===== config.mk =====
export PLATFORM = asap7
export DESIGN_NAME = cpu6_bus_controller
export DESIGN_NICKNAME = d
export VERILOG_FILES = /design/src/rtl/cpu6_bus_pkg.sv /design/src/rtl/cpu6_bus_timer.sv /design/src/rtl/cpu6_bus_controller.sv
export SDC_FILE = /design/constraint.sdc
export NUM_CORES = 1
export LEC_CHECK = 0
export BUFFER_PORTS_ARGS = -buffer_cell BUFx2_ASAP7_75t_R
export CAP_MARGIN = 20
export CORE_UTILIZATION = 55
export CORNER = WC
export CTS_CLUSTER_DIAMETER = 40
export DETAILED_ROUTE_END_ITERATION = 10
export GPL_ROUTABILITY_DRIVEN = 0
export PLACE_DENSITY = 0.95
export SLEW_MARGIN = 20
export SYNTH_ARGS = -nofsm -noshare
export SYNTH_HDL_FRONTEND = slang
export SYNTH_SLANG_ARGS = --single-unit

===== constraint.sdc =====
# times in ps, capacitances in fF
create_clock -name clock -period 785 [get_ports clock]
set_input_delay 78.5 -clock clock [delete_from_list [all_inputs] [get_ports clock]]
set_output_delay 78.5 -clock clock [all_outputs]
set_load 5 [all_outputs]

===== src/rtl/cpu6_bus_pkg.sv =====
// Shared types and constants for the CPU6 external bus sequencer.
// Holds the bus-cycle state encoding, the abort read value and default widths.
package cpu6_bus_pkg;

  localparam int DEF_ADDR_W = 16;
  localparam int DEF_DATA_W = 8;

  // Value loaded into the memory data register when a read times out.
  localparam logic [7:0] BUS_ABORT_DATA = 8'hFF;

  typedef enum logic [1:0] {
    ST_IDLE   = 2'd0,
    ST_SETUP  = 2'd1,
    ST_STROBE = 2'd2,
    ST_HOLD   = 2'd3
  } bus_state_t;

endpackage


===== src/rtl/cpu6_bus_timer.sv =====
// Strobe timing for the CPU6 bus: a wait-state down-counter and a strobe-length
// up-counter. Both are armed by start (SETUP) and advance while run (STROBE).
module cpu6_bus_timer #(
  parameter int WAIT_STATES = 0,
  parameter int TIMEOUT     = 64
) (
  input  logic clock,
  input  logic reset,
  input  logic start,
  input  logic run,
  output logic wait_done,
  output logic timed_out
);

  localparam logic [3:0] WAIT_LOAD = 4'(WAIT_STATES);
  localparam logic [7:0] TMO_LAST  = 8'(TIMEOUT - 1);

  logic [3:0] wait_cnt_q, wait_cnt_d;
  logic [7:0] tmo_cnt_q, tmo_cnt_d;

  always_comb begin
    wait_cnt_d = wait_cnt_q;
    tmo_cnt_d  = tmo_cnt_q;
    if (start) begin
      wait_cnt_d = WAIT_LOAD;
      tmo_cnt_d  = '0;
    end else if (run) begin
      if (wait_cnt_q != 4'd0) begin
        wait_cnt_d = wait_cnt_q - 4'd1;
      end
      // tmo_cnt counts strobe cycles already completed before the current one
      if (tmo_cnt_q != TMO_LAST) begin
        tmo_cnt_d = tmo_cnt_q + 8'd1;
      end
    end
  end

  always_ff @(posedge clock) begin
    if (reset) begin
      wait_cnt_q <= '0;
      tmo_cnt_q  <= '0;
    end else begin
      wait_cnt_q <= wait_cnt_d;
      tmo_cnt_q  <= tmo_cnt_d;
    end
  end

  assign wait_done = (wait_cnt_q == 4'd0);
  assign timed_out = run && (tmo_cnt_q == TMO_LAST);

endmodule


===== src/rtl/cpu6_bus_controller.sv =====
// CPU6 external bus-cycle sequencer: runs SETUP/STROBE/HOLD for one request at
// a time, registers read data into the memory data register, flags timeouts.
module cpu6_bus_controller
  import cpu6_bus_pkg::*;
#(
  parameter int ADDR_W      = DEF_ADDR_W,
  parameter int DATA_W      = DEF_DATA_W,
  parameter int WAIT_STATES = 0,
  parameter int TIMEOUT     = 64
) (
  input  logic              clock,
  input  logic              reset,
  input  logic              req_valid,
  input  logic              req_write,
  input  logic [ADDR_W-1:0] req_addr,
  input  logic [DATA_W-1:0] req_wdata,
  output logic              req_ready,
  output logic              busy,
  output logic [DATA_W-1:0] rd_data,
  output logic              rd_valid,
  output logic              err,
  input  logic              err_clear,
  output logic [ADDR_W-1:0] mem_addr,
  output logic [DATA_W-1:0] mem_wdata,
  output logic              mem_rd,
  output logic              mem_wr,
  input  logic [DATA_W-1:0] mem_rdata,
  input  logic              mem_ready
);

  bus_state_t        state_q, state_d;
  logic              write_q, write_d;
  logic [ADDR_W-1:0] mem_addr_q, mem_addr_d;
  logic [DATA_W-1:0] mem_wdata_q, mem_wdata_d;
  logic [DATA_W-1:0] rd_data_q, rd_data_d;
  logic              err_q, err_d;
  logic              mem_rd_q, mem_rd_d;
  logic              mem_wr_q, mem_wr_d;
  logic              err_set;
  logic              wait_done;
  logic              timed_out;

  cpu6_bus_timer #(
    .WAIT_STATES (WAIT_STATES),
    .TIMEOUT     (TIMEOUT)
  ) u_timer (
    .clock     (clock),
    .reset     (reset),
    .start     (state_q == ST_SETUP),
    .run       (state_q == ST_STROBE),
    .wait_done (wait_done),
    .timed_out (timed_out)
  );

  always_comb begin
    state_d     = state_q;
    write_d     = write_q;
    mem_addr_d  = mem_addr_q;
    mem_wdata_d = mem_wdata_q;
    rd_data_d   = rd_data_q;
    err_set     = 1'b0;
    case (state_q)
      ST_IDLE: begin
        if (req_valid) begin
          state_d    = ST_SETUP;
          write_d    = req_write;
          mem_addr_d = req_addr;
          if (req_write) begin
            mem_wdata_d = req_wdata;
          end
        end
      end
      ST_SETUP: state_d = ST_STROBE;
      ST_STROBE: begin
        // A completion in the last allowed strobe cycle beats the timeout.
        if (wait_done && mem_ready) begin
          state_d = ST_HOLD;
          if (!write_q) begin
            rd_data_d = mem_rdata;
          end
        end else if (timed_out) begin
          state_d = ST_HOLD;
          err_set = 1'b1;
          if (!write_q) begin
            rd_data_d = DATA_W'(BUS_ABORT_DATA);
          end
        end
      end
      ST_HOLD: state_d = ST_IDLE;
      default: state_d = ST_IDLE;
    endcase

    if (err_set) begin
      err_d = 1'b1;
    end else if (err_clear) begin
      err_d = 1'b0;
    end else begin
      err_d = err_q;
    end

    // Strobes are registered so they are glitch-free on the external bus.
    mem_rd_d = (state_d == ST_STROBE) && !write_d;
    mem_wr_d = (state_d == ST_STROBE) && write_d;
  end

  always_ff @(posedge clock) begin
    if (reset) begin
      state_q     <= ST_IDLE;
      write_q     <= 1'b0;
      mem_addr_q  <= '0;
      mem_wdata_q <= '0;
      rd_data_q   <= '0;
      err_q       <= 1'b0;
      mem_rd_q    <= 1'b0;
      mem_wr_q    <= 1'b0;
    end else begin
      state_q     <= state_d;
      write_q     <= write_d;
      mem_addr_q  <= mem_addr_d;
      mem_wdata_q <= mem_wdata_d;
      rd_data_q   <= rd_data_d;
      err_q       <= err_d;
      mem_rd_q    <= mem_rd_d;
      mem_wr_q    <= mem_wr_d;
    end
  end

  assign req_ready = (state_q == ST_IDLE);
  assign busy      = ~req_ready;
  assign rd_valid  = (state_q == ST_HOLD) && !write_q;
  assign rd_data   = rd_data_q;
  assign err       = err_q;
  assign mem_addr  = mem_addr_q;
  assign mem_wdata = mem_wdata_q;
  assign mem_rd    = mem_rd_q;
  assign mem_wr    = mem_wr_q;

endmodule


; Word-level counts from Yosys, hierarchy flattened
; Cells that the tools add are included.
[totals]
in_bits = 38
wordCells = 54
output_inout_bits = 38
ff_bits = 50
[classes]
reduce_logical = 18
n_addsub = 2
n_mux = 15
n_eq_ne = 8
bitwise = 1
[ops]
columns = op, n
row1 = $mux W8, 4
row2 = $add A8 B1 Y8 const B, 1
row3 = $eq A8 B6 Y1 const B, 1
row4 = $ne A8 B6 Y1 const B, 1
row5 = $pmux W2 S4, 1
row6 = $mux W1, 7
row7 = $eq A2 B2 Y1 const B, 3
row8 = $mux W2, 3
row9 = $reduce_and A2 Y1, 3
row10 = $logic_and A1 B1 Y1, 5
row11 = $logic_not A4 Y1, 1
row12 = $ne A2 B2 Y1 const B, 2
row13 = $reduce_and A4 Y1, 1
row14 = $reduce_bool A2 Y1, 2
row15 = $reduce_bool A4 Y1, 1
row16 = $sub A4 B1 Y4 const B, 1
row17 = $reduce_and A3 Y1, 1
row18 = $eq A2 B1 Y1 const B, 1
row19 = $logic_not A1 Y1, 2
row20 = $logic_not A2 Y1, 1
row21 = $reduce_or A2 Y1, 1
row22 = $not A1 Y1, 1

; Longest topological paths before layout
[depth]
depth_word = 7
mapped_depth = 7
depth_no_buf = 4

; Modules after synthesis
; From an unflattened synthesis, not the netlist that was laid out.
[unflattened]
cells_unflattened = 272
hier_area_um2 = 34.598
[by_module_without_submodules]
columns = mod, instances, seq_area_each_um2, cells_per_inst, area_per_inst_um2
row1 = cpu6_bus_controller, 1, 11.081, 203, 25.952
row2 = cpu6_bus_timer, 1, 3.499, 69, 8.646

; Worst setup path before layout
; Ideal clock, no wire load.
[synth_timing]
kind = reg-to-reg
startpoint = register u_timer.tmo_cnt_q[0]
endpoint = register u_timer.tmo_cnt_q[4]
setup_slack_ps = 399.7
setup_time_ps = 27.6
period_less_slack_ps = 385.3
arrival_ps = 357.7
required_ps = 757.4
path_stages_with_launch = 7
path_cell_list = DFFHQNx1 > OR5x1 > OR3x1 > BUFx6f > NAND2x1 > OA211x2 > BUFx2
[synth_between]
elab_chain_cells = 2
word_cells_on_any_way = 3
classes_between = 1 x add/sub / 1 x eq/ne / 1 x reduce/logical
[synth_rtl]
columns = element, line
row1 = from (decl), cpu6_bus_timer.sv:19  ; logic [7:0] tmo_cnt_q, tmo_cnt_d;
row2 = from (signal assigned), cpu6_bus_timer.sv:44  ; tmo_cnt_q <= tmo_cnt_d;
row3 = "parallel branches: the longest is 2 deep, another holds $add A8 B1 Y8", --
; Parallel ways; which one is timed is not known.
; A chain may end at the register's enable or synchronous reset.

; Final worst setup path
[layout_timing]
startpoint = register u_timer.tmo_cnt_q[0]
endpoint = register rd_data_q[3], in the netlist rd_data[3]
[layout_between]
elab_chain_cells = 4
word_cells_on_any_way = 5
classes_between = 2 x eq/ne / 3 x reduce/logical
[layout_rtl]
columns = element, line
row1 = $eq A8 B6 Y1 *, cpu6_bus_timer.sv:49  ; assign timed_out = run && (tmo_cnt_q == TMO_LAST);
row2 = $logic_and A1 B1 Y1 *, cpu6_bus_timer.sv:49
row3 = $ne A2 B2 Y1 (no source line) / $reduce_bool A2 Y1 (equally long branches), --
row4 = $reduce_and A4 Y1 (no source line) *, --
row5 = to (signal assigned), cpu6_bus_controller.sv:121  ; rd_data_q <= rd_data_d;
row6 = to (decl), cpu6_bus_controller.sv:35  ; logic [DATA_W-1:0] rd_data_q, rd_data_d;
; Mark *: on every way between the ends. The rest lies on a longest branch, timed or not.

==> flow_summary.json <==
{
  "post_cts_resized": 0,
  "fin_skew_ps": 10.6,
  "post-cts-setup-buffers": 0,
  "clockBufferDepth": 2,
  "drv_slew": 0,
  "dp.cells": 364,
  "crit_buf_inv": 0,
  "r2r_slack_ps": 348,
  "hold_end": "err",
  "layout_setup_ws_ps": 348,
  "leakage_nw": 473,
  "path_clk_slew_ps": 70,
  "cts_hold_buffers": 0,
  "path_cells": "OR5x1 > OR3x1 > AO21x1 > AOI221x1",
  "grt_usage_pct": 7.95,
  "grt_pass1_wl_mm": 1.01,
  "syn_nets": 308,
  "crit_arrival_ps": 498,
  "drc_errors": 0,
  "cp_top_family": "simple AND/OR/NAND/NOR gates",
  "core_area_sq_um": 58.4,
  "die_h_um": 9.79,
  "cts_tree": "built",
  "worstHoldPathCells": 3,
  "avgSynthCellArea_sq_um": 0.124,
  "synth-seq-cells": 50,
  "area_growth_pct": 15.3,
  "fillCellCount": 292,
  "diodes": 0,
  "wl_per_cell_um": 1.62,
  "grt.overflow.total": 0,
  "viasPerCell": 6.38,
  "rsz0062_at_grt": "false",
  "wl_m4_um": 57,
  "netlist_instances": 270,
  "relSlewSlack_pct": 33.1,
  "vias": 2374,
  "post-route-cell-area_sq_um": 38.5,
  "path_class": "register to register",
  "final_util_pct": 66.0,
  "drive_gt1_share_pct": 44.6,
  "htree_levels": 2,
  "critical-path-slowest-cell": "DFFHQNx1",
  "final_antenna_net_count": 0,
  "setup_viol": 0,
  "ir_drop_v": 0.000932,
  "place_area_sq_um": 37.8,
  "cts_root_buf": "BUFx2",
  "post-route-period-util_pct": 55.6,
  "cts_num_sinks": 50,
  "fmax_mhz": 2290,
  "io_pins": 76,
  "nNetsFinal": 353,
  "critPathLaunchType": "register",
  "fin_crit_ps": 437,
  "drv_cap": 0,
  "dieArea_sq_um": 95.9,
  "dp_slack_ps": 364,
  "setup_tns_ps": 0,
  "reg2regPathDepth": 4,
  "drtPass1Iterations": 3,
  "r2r_end": "rd_data[3]",
  "tightest_slew_ps": 214,
  "powerDensity_nw_per_um2": 3260,
  "port-buffer-count": 75,
  "initial_utilization_pct": 57.2,
  "cts_made_buffers": 5,
  "grt_pass1_vias": 2290,
  "hold_class": "input port to register",
  "cp-end-kind": "register",
  "crit_fanout": 9,
  "required_ps": 846,
  "hp-start": "err_clear",
  "yosys_warnings": 1,
  "status": "finished, final reports clean",
  "finalHoldViolations": 0,
  "grt_max_degree": 27,
  "dp_hpwl_um": 464,
  "crit-reg2reg-launch": "u_timer.tmo_cnt_q[0]",
  "dr_wl_m3_um": 285,
  "wirelength_m2_um": 228,
  "yosysSeqAreaShare_pct": 43.6,
  "ys_types": 23,
  "die_w_um": 9.79,
  "stdcell_count": 372,
  "wl_um": 601,
  "drt_iter0_drc": 31,
  "rows": 28,
  "clkLatencyLatePin_ps": 85,
  "path_depth": 4,
  "slowest_delay_ps": 116,
  "syn_area_sq_um": 33.4
}
-- flip-flops by register name, indices dropped and copies added, names as in the netlist --
name and cells:
write_q 1, u_timer.wait_cnt_q 4, state_q 2, mem_addr 16, mem_wdata 8, rd_data 8, mem_rd 1, u_timer.tmo_cnt_q 8
mem_wr 1, err 1
-- layout make-up --
class	instances	area [sq um]	share of cell area, %
Tap cell	56	1.63	4.24
Clock inverter	1	0.102	0.265
Multi-Input combinational cell	126	13.4	34.7
Sequential cell	50	14.6	37.9
Timing Repair Buffer	78	5.88	15.3
Clock buffer	7	0.598	1.55
Inverter	54	2.36	6.13
-- synth_stat cells --
| cell | number | share of area [%] |
|---|---|---|
| AND2x2 | 6 | 1.6 |
| AND3x1 | 11 | 2.9 |
| AND4x1 | 4 | 1.2 |
| AO21x1 | 17 | 4.5 |
| AOI21x1 | 5 | 1.7 |
| AOI221x1 | 8 | 4.9 |
| BUFx2 | 35 | 7.6 |
| BUFx3 | 3 | 0.79 |
| BUFx6f | 2 | 0.87 |
| DFFHQNx1 | 50 | 44 |
| INVx1 | 54 | 7.1 |
| NAND2x1 | 9 | 2.4 |
| NAND2x2 | 1 | 0.44 |
| NOR2x1 | 3 | 0.79 |
| NOR3x1 | 1 | 0.48 |
| OA211x2 | 27 | 9.4 |
| OA21x2 | 4 | 1.2 |
| OAI21x1 | 5 | 1.7 |
| OR2x2 | 16 | 4.2 |
| OR3x1 | 5 | 1.3 |
| OR4x1 | 2 | 0.61 |
| OR4x2 | 1 | 0.35 |
| OR5x1 | 1 | 0.35 |
-- layer usage --
layer	vias up	track usage, %	share of wire [%]
M7	-	0	0
M6	0	0	0
M5	0	3.19	5.0
M4	42	2.72	9.5
M3	157	15.4	47
M2	1227	17.6	38
M1	948	-	-
-- worst register-to-register path, stage delays in order, from the launching register on --
cell	delay (ps)
DFFHQNx1	116
OR5x1	91
OR3x1	88
AO21x1	83
AOI221x1	37
-- power breakdown --
group / internal, mW / leakage, nW / switching [mW] / total (mW)
Sequential: 0.0645 / 133 / 0.00175 / 0.0663
Clock: 0.00949 / 10.3 / 0.0186 / 0.0281
Combinational: 0.0139 / 330 / 0.0170 / 0.0313
-- layout by cell type (no fill, tap or decap), types with 4 or more instances in the layout --
cell type | netlist | final
OR2x2 | 16 | 16
BUFx2 | 35 | 80
AO21x1 | 17 | 17
AND4x1 | 4 | 4
AOI21x1 | 5 | 5
INVx1 | 54 | 54
AOI221x1 | 8 | 8
DFFHQNx1 | 50 | 50
OR3x1 | 5 | 5
AND3x1 | 11 | 11
NAND2x1 | 9 | 9
AND2x2 | 6 | 6
OA21x2 | 4 | 4
OAI21x1 | 5 | 5
OA211x2 | 27 | 27
-- how the worst max path moves through the flow --
stage | startpoint | end | slack (ps)
global route | state_q[1] | rd_valid | 330
floorplan | u_timer.tmo_cnt_q[0] | u_timer.tmo_cnt_q[4] | 400
CTS | state_q[1] | rd_valid | 347
global placement | state_q[0] | mem_wr | 341
finish | u_timer.tmo_cnt_q[0] | rd_data[3] | 348
detailed placement | u_timer.tmo_cnt_q[0] | rd_data[0] | 364
-- stage by stage --
stage                     hold WS, ps  power, mW
after floorplan                  86.1     0.0944
after global placement           88.8     0.0990
after detailed placement         88.6      0.100
after CTS                        9.68      0.126
after global routing             4.91      0.129
final                            11.0      0.126
-- cells by family (layout without fill, tap and decap cells) --
| group | count (synthesis) | in the layout | synth area share, % |
|---|---|---|---|
| DFF | 50 | 50 | 43.6 |
| and+or+nand+nor | 60 | 60 | 16.5 |
| buffers and inverters | 94 | 140 | 16.4 |
| AOI/OAI and AO/OA | 66 | 66 | 23.5 |
Power figures use the tool's default switching activity.
